File: src/rtl/uart_dbg_master.sv
// UART debug bridge: 8N1 command frames on RXD drive single 32-bit bus reads/writes; results return on TXD.
// Optional inter-byte timeout for partial frames is compiled in with UART_DBG_TIMEOUT_EN.
module uart_dbg_master #(
  parameter int BAUD    = 868,
  parameter int TIMEOUT = 1000000
) (
  input  logic        CLK,
  input  logic        RES,
  input  logic        RXD,
  output logic        TXD,
  output logic [31:0] ADDR,
  output logic        RD,
  output logic        WR,
  output logic [3:0]  BE,
  output logic [31:0] DATAO,
  input  logic [31:0] DATAI,
  input  logic        HLT,
  output logic        ACTIVE,
  output logic        ERR
);

  localparam int CW = $clog2(BAUD);
  localparam logic [CW-1:0] BIT_END  = CW'(BAUD - 1);
  localparam logic [CW-1:0] HALF_END = CW'(BAUD / 2 - 1);

  localparam logic [1:0] RX_IDLE  = 2'd0;
  localparam logic [1:0] RX_START = 2'd1;
  localparam logic [1:0] RX_DATA  = 2'd2;
  localparam logic [1:0] RX_STOP  = 2'd3;

  localparam logic [2:0] P_IDLE = 3'd0;
  localparam logic [2:0] P_ADDR = 3'd1;
  localparam logic [2:0] P_DATA = 3'd2;
  localparam logic [2:0] P_BUS  = 3'd3;
  localparam logic [2:0] P_RESP = 3'd4;

  localparam logic [7:0] CMD_WR   = 8'h57;
  localparam logic [7:0] CMD_RD   = 8'h52;
  localparam logic [7:0] RESP_OK  = 8'h4B;
  localparam logic [7:0] RESP_BAD = 8'h3F;

  // ---------------------------------------------------------------- receiver
  logic          rxd_meta_q, rxd_sync_q, rxd_prev_q;
  logic [1:0]    rx_state_q, rx_state_d;
  logic [CW-1:0] rx_cnt_q, rx_cnt_d;
  logic [2:0]    rx_bit_q, rx_bit_d;
  logic [7:0]    rx_shift_q, rx_shift_d;
  logic          rx_valid_q, rx_valid_d;
  logic          rx_ferr_q, rx_ferr_d;

  always_comb begin
    rx_state_d = rx_state_q;
    rx_cnt_d   = rx_cnt_q;
    rx_bit_d   = rx_bit_q;
    rx_shift_d = rx_shift_q;
    rx_valid_d = 1'b0;
    rx_ferr_d  = 1'b0;
    case (rx_state_q)
      RX_IDLE: begin
        if (rxd_prev_q && !rxd_sync_q) begin
          rx_state_d = RX_START;
          rx_cnt_d   = '0;
        end
      end
      RX_START: begin
        // A start that is no longer low at mid-bit was a glitch: drop it quietly.
        if (rx_cnt_q == HALF_END) begin
          rx_cnt_d   = '0;
          rx_bit_d   = '0;
          rx_state_d = rxd_sync_q ? RX_IDLE : RX_DATA;
        end else begin
          rx_cnt_d = rx_cnt_q + CW'(1);
        end
      end
      RX_DATA: begin
        if (rx_cnt_q == BIT_END) begin
          rx_cnt_d   = '0;
          rx_shift_d = {rxd_sync_q, rx_shift_q[7:1]};
          rx_bit_d   = rx_bit_q + 3'd1;
          if (rx_bit_q == 3'd7) rx_state_d = RX_STOP;
        end else begin
          rx_cnt_d = rx_cnt_q + CW'(1);
        end
      end
      default: begin
        if (rx_cnt_q == BIT_END) begin
          rx_cnt_d   = '0;
          rx_state_d = RX_IDLE;
          rx_valid_d = rxd_sync_q;
          rx_ferr_d  = !rxd_sync_q;
        end else begin
          rx_cnt_d = rx_cnt_q + CW'(1);
        end
      end
    endcase
  end

  always_ff @(posedge CLK or negedge RES) begin
    if (!RES) begin
      rxd_meta_q <= 1'b1;
      rxd_sync_q <= 1'b1;
      rxd_prev_q <= 1'b1;
      rx_state_q <= RX_IDLE;
      rx_cnt_q   <= '0;
      rx_bit_q   <= '0;
      rx_shift_q <= '0;
      rx_valid_q <= 1'b0;
      rx_ferr_q  <= 1'b0;
    end else begin
      rxd_meta_q <= RXD;
      rxd_sync_q <= rxd_meta_q;
      rxd_prev_q <= rxd_sync_q;
      rx_state_q <= rx_state_d;
      rx_cnt_q   <= rx_cnt_d;
      rx_bit_q   <= rx_bit_d;
      rx_shift_q <= rx_shift_d;
      rx_valid_q <= rx_valid_d;
      rx_ferr_q  <= rx_ferr_d;
    end
  end

  // ------------------------------------------------------------- transmitter
  // Bit index 0 is START, 1..8 are D0..D7, 9 is STOP; busy=0 is IDLE.
  logic          tx_busy_q, tx_busy_d;
  logic [8:0]    tx_shift_q, tx_shift_d;
  logic [3:0]    tx_bit_q, tx_bit_d;
  logic [CW-1:0] tx_cnt_q, tx_cnt_d;
  logic          txd_q, txd_d;
  logic          tx_load;
  logic [7:0]    tx_byte;
  logic          tx_done, tx_ready;

  assign tx_done  = tx_busy_q && (tx_bit_q == 4'd9) && (tx_cnt_q == BIT_END);
  // Accepting a new byte as the stop bit ends keeps consecutive characters gap-free.
  assign tx_ready = !tx_busy_q || tx_done;

  always_comb begin
    tx_busy_d  = tx_busy_q;
    tx_shift_d = tx_shift_q;
    tx_bit_d   = tx_bit_q;
    tx_cnt_d   = tx_cnt_q;
    txd_d      = txd_q;
    if (tx_busy_q) begin
      if (tx_cnt_q == BIT_END) begin
        tx_cnt_d = '0;
        if (tx_bit_q == 4'd9) begin
          tx_busy_d = 1'b0;
          txd_d     = 1'b1;
        end else begin
          tx_bit_d   = tx_bit_q + 4'd1;
          txd_d      = tx_shift_q[0];
          tx_shift_d = {1'b1, tx_shift_q[8:1]};
        end
      end else begin
        tx_cnt_d = tx_cnt_q + CW'(1);
      end
    end
    if (tx_load && tx_ready) begin
      tx_busy_d  = 1'b1;
      tx_cnt_d   = '0;
      tx_bit_d   = '0;
      txd_d      = 1'b0;
      tx_shift_d = {1'b1, tx_byte};
    end
  end

  always_ff @(posedge CLK or negedge RES) begin
    if (!RES) begin
      tx_busy_q  <= 1'b0;
      tx_shift_q <= '1;
      tx_bit_q   <= '0;
      tx_cnt_q   <= '0;
      txd_q      <= 1'b1;
    end else begin
      tx_busy_q  <= tx_busy_d;
      tx_shift_q <= tx_shift_d;
      tx_bit_q   <= tx_bit_d;
      tx_cnt_q   <= tx_cnt_d;
      txd_q      <= txd_d;
    end
  end

  // ------------------------------------------------------------ frame parser
  logic [2:0]  p_state_q, p_state_d;
  logic        cmd_wr_q, cmd_wr_d;
  logic [1:0]  byte_cnt_q, byte_cnt_d;
  logic [31:0] addr_sh_q, addr_sh_d;
  logic [31:0] data_sh_q, data_sh_d;
  logic [31:0] resp_q, resp_d;
  logic [2:0]  resp_left_q, resp_left_d;
  logic [31:0] addr_q, addr_d;
  logic [31:0] datao_q, datao_d;
  logic        rd_q, rd_d, wr_q, wr_d;
  logic [3:0]  be_q, be_d;
  logic        err_q, err_d;

`ifdef UART_DBG_TIMEOUT_EN
  localparam int TW = $clog2(TIMEOUT + 1);
  logic [TW-1:0] to_cnt_q, to_cnt_d;
`endif

  assign tx_byte = resp_q[31:24];

  always_comb begin
    p_state_d   = p_state_q;
    cmd_wr_d    = cmd_wr_q;
    byte_cnt_d  = byte_cnt_q;
    addr_sh_d   = addr_sh_q;
    data_sh_d   = data_sh_q;
    resp_d      = resp_q;
    resp_left_d = resp_left_q;
    addr_d      = addr_q;
    datao_d     = datao_q;
    rd_d        = rd_q;
    wr_d        = wr_q;
    be_d        = be_q;
    err_d       = rx_ferr_q;
    tx_load     = 1'b0;
    case (p_state_q)
      P_IDLE: begin
        if (rx_valid_q) begin
          byte_cnt_d = '0;
          if (rx_shift_q == CMD_WR || rx_shift_q == CMD_RD) begin
            cmd_wr_d  = (rx_shift_q == CMD_WR);
            p_state_d = P_ADDR;
          end else begin
            resp_d      = {RESP_BAD, 24'h0};
            resp_left_d = 3'd1;
            err_d       = 1'b1;
            p_state_d   = P_RESP;
          end
        end
      end
      P_ADDR: begin
        if (rx_valid_q) begin
          addr_sh_d  = {addr_sh_q[23:0], rx_shift_q};
          byte_cnt_d = byte_cnt_q + 2'd1;
          if (byte_cnt_q == 2'd3) p_state_d = cmd_wr_q ? P_DATA : P_BUS;
        end
      end
      P_DATA: begin
        if (rx_valid_q) begin
          data_sh_d  = {data_sh_q[23:0], rx_shift_q};
          byte_cnt_d = byte_cnt_q + 2'd1;
          if (byte_cnt_q == 2'd3) p_state_d = P_BUS;
        end
      end
      P_BUS: begin
        if (rx_valid_q) err_d = 1'b1;
        if (!HLT) begin
          rd_d      = 1'b0;
          wr_d      = 1'b0;
          be_d      = 4'h0;
          p_state_d = P_RESP;
          if (cmd_wr_q) begin
            resp_d      = {RESP_OK, 24'h0};
            resp_left_d = 3'd1;
          end else begin
            resp_d      = DATAI;
            resp_left_d = 3'd4;
          end
        end
      end
      default: begin
        if (rx_valid_q) err_d = 1'b1;
        if (resp_left_q != 3'd0) begin
          tx_load = 1'b1;
          if (tx_ready) begin
            resp_d      = {resp_q[23:0], 8'h00};
            resp_left_d = resp_left_q - 3'd1;
          end
        end else if (tx_done) begin
          p_state_d = P_IDLE;
        end
      end
    endcase

    // Strobes go up on the same edge that enters BUS, using the just-completed fields.
    if (p_state_d == P_BUS && p_state_q != P_BUS) begin
      rd_d    = !cmd_wr_q;
      wr_d    = cmd_wr_q;
      be_d    = 4'hF;
      addr_d  = {addr_sh_d[31:2], 2'b00};
      datao_d = data_sh_d;
    end

`ifdef UART_DBG_TIMEOUT_EN
    to_cnt_d = '0;
    if ((p_state_q == P_ADDR || p_state_q == P_DATA) && !rx_valid_q) begin
      if (to_cnt_q == TW'(TIMEOUT - 1)) begin
        p_state_d = P_IDLE;
        err_d     = 1'b1;
      end else begin
        to_cnt_d = to_cnt_q + TW'(1);
      end
    end
`endif
  end

  always_ff @(posedge CLK or negedge RES) begin
    if (!RES) begin
      p_state_q   <= P_IDLE;
      cmd_wr_q    <= 1'b0;
      byte_cnt_q  <= '0;
      addr_sh_q   <= '0;
      data_sh_q   <= '0;
      resp_q      <= '0;
      resp_left_q <= '0;
      addr_q      <= '0;
      datao_q     <= '0;
      rd_q        <= 1'b0;
      wr_q        <= 1'b0;
      be_q        <= 4'h0;
      err_q       <= 1'b0;
`ifdef UART_DBG_TIMEOUT_EN
      to_cnt_q    <= '0;
`endif
    end else begin
      p_state_q   <= p_state_d;
      cmd_wr_q    <= cmd_wr_d;
      byte_cnt_q  <= byte_cnt_d;
      addr_sh_q   <= addr_sh_d;
      data_sh_q   <= data_sh_d;
      resp_q      <= resp_d;
      resp_left_q <= resp_left_d;
      addr_q      <= addr_d;
      datao_q     <= datao_d;
      rd_q        <= rd_d;
      wr_q        <= wr_d;
      be_q        <= be_d;
      err_q       <= err_d;
`ifdef UART_DBG_TIMEOUT_EN
      to_cnt_q    <= to_cnt_d;
`endif
    end
  end

  assign TXD    = txd_q;
  assign ADDR   = addr_q;
  assign RD     = rd_q;
  assign WR     = wr_q;
  assign BE     = be_q;
  assign DATAO  = datao_q;
  assign ACTIVE = (p_state_q != P_IDLE);
  assign ERR    = err_q;

endmodule

File: config.mk
export PLATFORM = ihp-sg13g2
export DESIGN_NAME = uart_dbg_master
export DESIGN_NICKNAME = d
export VERILOG_FILES = /design/src/rtl/uart_dbg_master.sv
export SDC_FILE = /design/constraint.sdc
export NUM_CORES = 1
export LEC_CHECK = 0
export BUFFER_PORTS_ARGS = -buffer_cell sg13g2_buf_2
export CORE_ASPECT_RATIO = 1.5
export CORE_MARGIN = 20
export CORE_UTILIZATION = 40
export DETAILED_ROUTE_END_ITERATION = 10
export PLACE_DENSITY = 0.71
export SYNTH_ARGS = -nofsm -noshare
export SYNTH_HDL_FRONTEND = slang
export SYNTH_SLANG_ARGS = --single-unit
File: constraint.sdc
create_clock -name CLK -period 2.9 [get_ports CLK]
set_clock_uncertainty 0.15 [all_clocks]
set_input_delay 0.435 -clock CLK [delete_from_list [all_inputs] [get_ports CLK]]
set_output_delay 0.435 -clock CLK [all_outputs]
set_load 0.01 [all_outputs]
==> results of run 1 <==
flip-flops by register name (all words and copies together), names as in the netlist, 4 cells and up:
register    cells
tx_bit_q        4
rx_shift_q      8
data_sh_q      32
DATAO          32
tx_shift_q      8
ADDR           30
resp_q         32
tx_cnt_q       10
addr_sh_q      32
rx_cnt_q       10
Yosys cell counts:
cell type	number	share of area, %
a22oi_1	29	1.8
nand2_1	33	1.4
nor2_1	33	1.4
and4_1	4	0.33
or4_1	1	0.083
a221oi_1	1	0.083
or2_1	8	0.42
nand4_1	11	0.69
nor2_2	2	0.12
nand3b_1	3	0.22
nand2b_1	13	0.68
inv_1	27	0.84
a21o_1	8	0.58
tielo	1	0.042
buf_2	7	0.36
buf_4	1	0.083
and3_1	5	0.36
dfrbpq_1	223	63
and2_1	12	0.62
nor4_1	2	0.12
or3_1	3	0.22
xor2_1	16	1.3
o21ai_1	71	3.7
nor3_1	12	0.62
a21oi_1	18	0.94
xnor2_1	4	0.33
a21oi_2	1	0.083
nor2b_1	11	0.57
mux2_1	152	16
buf_8	3	0.41
nand3_1	22	1.1
buf_1	47	2.0
report_power, final:
group	switching (mW)	internal (mW)
Sequential	0.0288	4.17
Combinational	0.102	0.0610
Clock	0.833	1.52
Total	0.963	5.75
final cells by class:
class                   instances  area share (%)
clock buffers                  33            6.97
clock inverters                 1          0.0273
inverters                      27           0.738
multi-input cells             475            29.4
flip-flops and latches        223            54.8
tie cells                       2          0.0729
repair buffers                190            7.91
kinds of logic after synthesis:
group,count (synthesis)
DFF,223
and+or+nand+nor,175
muxes,152
AOI/OAI and AO/OA,128
buffers and inverters,85
xor gates and xnor gates,20
other,1
stage by stage:
step           power, mW  worst slack, ns  utilization [%]  cells
6_report            6.72            0.762             47.0    951
5_1_grt             6.86            0.614             47.0    951
4_1_cts             6.75            0.796             47.0    951
3_5_place_dp        4.40            0.836             43.7    917
3_3_place_gp        4.39            0.921             43.7    917
2_1_floorplan       4.32             1.29                -    785
final timing paths:
| path | startpoint | end | cells after the start |
|---|---|---|---|
| max | tx_cnt_q[0] | resp_q[16] | 9 |
| min | rxd_meta_q | rxd_sync_q | 0 |
| max reg2reg | tx_cnt_q[0] | resp_q[16] | 9 |
| min reg2reg | rxd_meta_q | rxd_sync_q | 0 |
| max in group asynchronous | RES | ADDR[12] | 5 |
| min in group asynchronous | RES | byte_cnt_q[1] | 2 |
per-layer routing:
layer / share of wire [%] / wire length (microns)
Metal4: 1.2 / 349
Metal5: 0 / 0
Metal2: 56 / 16000
Metal3: 43 / 12200
==> results.txt, run 1 <==
Status -> complete, no violations
Clk sinks -> 223
Area of the die -> 0.0622 sq mm
Proportion of synthesized area in mux cells -> 15.8%
Area Overhead vs Synth -> 14.3%
Critical path peak fanout -> 8
Grt ovf -> 0
Post-DP Area -> 0.0185 sq mm
WP buf/inv -> 3
WHS -> 0.0424 ns
Max-fanout violation count -> 0
Core ar. -> 0.0424 sq mm
Commonest non-fill, non-tap cell in the layout -> dfrbpq_1
Cts repair resizes -> 0
Cell mode on critical path -> buf_1
Cell Pwr Density -> 337 mW/mm^2
Crit path kind -> flop to flop
Crit path cell chain -> nand3_1, or4_1, o21ai_1, a21oi_2, buf_1, or2_1, buf_1, buf_1, o21ai_1
Cell variety after synth -> 32
Metal2 usage -> 15.7%
Share of cells above drive strength 1 -> 15.1%
Largest family of logic cells by synthesized area -> multiplexers
Clock tree buffer depth -> 3
Tap Cells -> 0
Xor and xnor area share after synthesis -> 1.67%
Chip height -> 296 microns
First-pass GRT wire length -> 44,600 microns
Routed WL per cell -> 30.0 microns
Ant diodes -> 0
Initial antenna violation count -> 0
Gate Count Post-Synth -> 784
Routability cong. -> 0.523
Largest net degree at the start of global routing -> 9
CP Data Arrival Time -> 2.16 ns
Slew Viols, Final -> 0
Initial DRC Count -> 255
Tcrit/Tclk final -> 73.7%
Global-route usage over all layers -> 6.03%
Critical path capture point type -> flop
RSZ-0062 raised after global routing -> no
Setup Fix Bufs, Post-CTS -> 0
DRT Wirelength -> 28,600 microns
Setup TNS -> 0 ns
Nets -> 988
Die W -> 210 microns
Crit-path max cell delay -> 0.30 ns
Row count -> 66
Metal4 Use GR -> 0%
Clock Pin Slew Worst Setup and Hold Paths -> 0.03 ns
Number of global-route vias before repair -> 6,502
H-tree Lvls -> 2
HPWL after detailed placement -> 22,000 microns
Pre-Repair DR Iteration Count -> 4
Storage cell area -> 0.0109 sq mm
CTS hold repair buffers -> 0
Max cap viols -> 0
Vias -> 6,127
F_max -> 468 MHz
Startpoint Class -> flop
Root buffer cell -> buf_8
Detailed-route DRC error count -> 0
# fillers -> 2,372
Worst-margin pin slew -> 0.652 ns
Cell family with most CP delay -> simple AND/OR/NAND/NOR gates
Part of the Yosys area used for sequential elements -> 62.7%
Routed Antenna Nets -> 0
Vias per cell -> 6.44
Mapped cell area -> 0.0174 sq mm
Synthesized flop and latch total -> 223
Final min period -> 2.14 ns
Worst-Skew Late Latency -> 0.30 ns
Hold Crit Class -> flop to flop
Slowest-stage cell, CP -> or4_1
Finished Cell Area -> 0.0199 sq mm
Simple-gate portion of the synthesized area -> 8.96%
Ports -> 109
Port buffer count -> 106
# setup viols final -> 0
TritonCTS buffer count -> 33
Max IR drop VDD -> 3.36 mV
Highest-count cells in the layout ignoring fill and taps -> dfrbpq_1 (223), mux2_1 (152), buf_2 (108), buf_1 (82), o21ai_1 (71)
Syn avg cell area -> 22.2 sq um
R2R setup slack -> 0.76 ns
WP data required -> 2.92 ns
Hold Fails Final Rpt -> 0
CTS tree -> built
Lkg Pwr -> 1530 nW
Synthesis Warnings -> 1
Worst rel slew slack -> 74.0%
Top Usage Layer GRT -> Metal2
Metal3 Use GR -> 9.12%
Area occupied by multi-input gates -> 0.00586 sq mm
Compound-Gate Fraction of Synth Area -> 7.19%
Starting Density -> 41.1%
Power figures use the tool's default switching activity.
==> run 2, diff against run 1 <==
ABC_AREA = 1   (was not set)
PLACE_DENSITY = 0.73   (was 0.71)
clock period = 1.87 ns   (was 2.9 ns; I/O delays follow)
==> run 2 against run 1 <==
Flip-flop and latch count stayed put; clock power is 55% higher; setup slack got worse by 0.57 ns; via count is 9.7% higher; synthesized area up 0.94%; sequential power is 56% higher; routed wire length is 3.0% higher; critical endpoint is now resp_q[7]; largest cell class unchanged; largest power group unchanged.
==> results.txt, run 2 <==
Die W -> 211 microns
Commonest non-fill, non-tap cell in the layout -> dfrbpq_1
Routed WL per cell -> 26.6 microns
Critical path peak fanout -> 8
# setup viols final -> 0
Slowest-stage cell, CP -> dfrbpq_1
Slew Viols, Final -> 0
Max IR drop VDD -> 15.2 mV
Crit path cell chain -> nand2_1, nor3_1, nand3_1, nand2_2, nand2_1, a21oi_1, nand2_1, buf_1, buf_1, o21ai_1
Setup TNS -> 0 ns
Synthesized flop and latch total -> 223
Area of the die -> 0.0627 sq mm
Cell variety after synth -> 30
# fillers -> 2,468
Port buffer count -> 106
Final min period -> 1.68 ns
Routability cong. -> 0.508
F_max -> 595 MHz
Initial antenna violation count -> 0
Worst rel slew slack -> 83.2%
Area Overhead vs Synth -> 15.2%
Tap Cells -> 0
Highest-count cells in the layout ignoring fill and taps -> dfrbpq_1 (223), nand2_1 (125), buf_2 (120), buf_1 (90), o21ai_1 (88)
Crit-path max cell delay -> 0.22 ns
Share of cells above drive strength 1 -> 16.3%
Area contributors post-synth -> dfrbpq_1 (62%), mux2_1 (8.2%), nand2_1 (5.2%)
Part of the Yosys area used for sequential elements -> 62.1%
Tcrit/Tclk final -> 89.8%
Startpoint Class -> flop
Global-route usage over all layers -> 6.18%
Ports -> 109
Worst-Skew Late Latency -> 0.30 ns
Setup Fix Bufs, Post-CTS -> 0
Max-fanout violation count -> 0
Top cells by count, synth -> dfrbpq_1 (223), nand2_1 (125), o21ai_1 (88), mux2_1 (80), nor2_1 (78)
Max cap viols -> 0
Detailed-route DRC error count -> 0
Pre-Repair DR Iteration Count -> 4
Top cell type's share of synthesized area -> 62.1%
CP Data Arrival Time -> 1.70 ns
Hold-critical path depth -> 3
Clk sinks -> 223
Row count -> 67
Grt ovf -> 0
Crit path kind -> flop to flop
Routed Antenna Nets -> 0
Ant diodes -> 0
Psw -> 1.54 mW
Clock Pin Slew Worst Setup and Hold Paths -> 0.03 ns
WP data required -> 1.89 ns
Status -> complete, no violations
Nets -> 1,144
Chip height -> 297 microns
Gate Count Post-Synth -> 900
Worst-margin pin slew -> 0.422 ns
Syn avg cell area -> 19.6 sq um
Hold Fails Final Rpt -> 0
Sequential Power Share -> 62.3%
Worst R2R Path Depth -> 10
Number of global-route vias before repair -> 6,981
Clock tree buffer depth -> 3
Critical path capture point type -> flop
DP Worst Slack -> 0.199 ns
Lkg Pwr -> 1560 nW
Cell with the most instances after synthesis -> dfrbpq_1
Vias -> 6,719
Core ar. -> 0.0433 sq mm
Top FF cell, synth -> dfrbpq_1
Leading area contributor after synthesis -> dfrbpq_1
CTS tree -> built
Cell Pwr Density -> 520 mW/mm^2
Initial DRC Count -> 260
RSZ-0062 raised after global routing -> no
Final WS setup -> 0.190 ns
Synthesis Warnings -> 1
Hold Crit Class -> input port to flop
Vias per cell -> 6.07
Largest net degree at the start of global routing -> 9
Mapped cell area -> 0.0176 sq mm
Root buffer cell -> buf_8
Int Power -> 8.99 mW
TritonCTS buffer count -> 33
DRT Wirelength -> 29,400 microns
Starting Density -> 40.7%
H-tree Lvls -> 2
Cell mode on critical path -> nand2_1
Comb pwr share -> 3.0%
Clock network fraction of total power -> 34.8%
HPWL after detailed placement -> 22,800 microns
Sw Ratio -> 14.6%
First-pass GRT wire length -> 46,100 microns
==> run 2: critical path: cells and delay by family (launching register included) <==
family          cells  cell delay, ns
compound gates      2            0.19
flops               1            0.22
buf+inv             2            0.33
simple gates        6            0.67
==> run 2: logic make-up after synthesis <==
| family | Yosys count | share of synthesized area (%) |
|---|---|---|
| mux | 80 | 8.25 |
| compound gates | 157 | 8.47 |
| xor+xnor | 9 | 0.742 |
| simple gates | 305 | 14.2 |
| buf+inv | 125 | 6.25 |
| other cells | 1 | 0.0412 |
| flops | 223 | 62.1 |
==> run 2: final cells by class <==
type	count	area (sq um)	share of cell area, %
clock buffers	33	1390	6.85
flip-flops and latches	223	10900	53.9
multi-input cells	551	5560	27.5
clock inverters	1	5.44	0.0269
repair buffers	221	1940	9.59
tie cells	2	14.5	0.0716
inverters	76	423	2.09
==> run 2: power by group through the flow <==
stage                     Sequential [mW]  Clock, mW  Combinational [mW]
after CTS                            6.56       3.71               0.313
after detailed placement             6.61          0               0.299
final                                6.56       3.66               0.312
after floorplan                      6.61          0               0.152
after global routing                 6.56       3.87               0.352
after global placement               6.61          0               0.294
==> run 2: what timing repair did <==
action | 4_1_cts | 5_1_grt
hold endpoints to repair | 8 | 0
gates resized for setup | 0 | 0
hold buffers | 8 | 0
==> run 2: through the flow <==
| step | total power, mW | hold WS, ns | util [%] | instances | instance area [sq um] |
|---|---|---|---|---|---|
| 2_1_floorplan | 6.76 | 0.0336 | - | 901 | 17600 |
| 3_3_place_gp | 6.90 | 0.0358 | 43.3 | 1065 | 18700 |
| 3_5_place_dp | 6.91 | 0.0361 | 43.3 | 1065 | 18700 |
| 4_1_cts | 10.6 | 0.00352 | 46.8 | 1107 | 20300 |
| 5_1_grt | 10.8 | 0.000197 | 46.8 | 1107 | 20300 |
| 6_report | 10.5 | 0.0195 | 46.8 | 1107 | 20300 |
==> run 2: worst paths after layout <==
kind | from | endpoint | slack, ns
worst max-delay path | tx_bit_q[0] | resp_q[7] | 0.19
worst min-delay path | DATAI[7] | resp_q[7] | 0.02
worst max register to register | tx_bit_q[0] | resp_q[7] | 0.19
worst min register to register | rxd_meta_q | rxd_sync_q | 0.04
max in group asynchronous | RES | ADDR[17] | 0.91
min in group asynchronous | RES | ADDR[27] | 0.06
==> run 2: metal layers <==
| layer | GRT usage (%) | wire (microns) | vias to the layer above | part of all wire (%) |
|---|---|---|---|---|
| Metal5 | 0 | 0 | - | 0 |
| Metal4 | 0 | 285 | 0 | 0.97 |
| Metal3 | 8.93 | 12000 | 54 | 41 |
| Metal2 | 16.6 | 17200 | 3061 | 58 |
| Metal1 | - | - | 3604 | - |
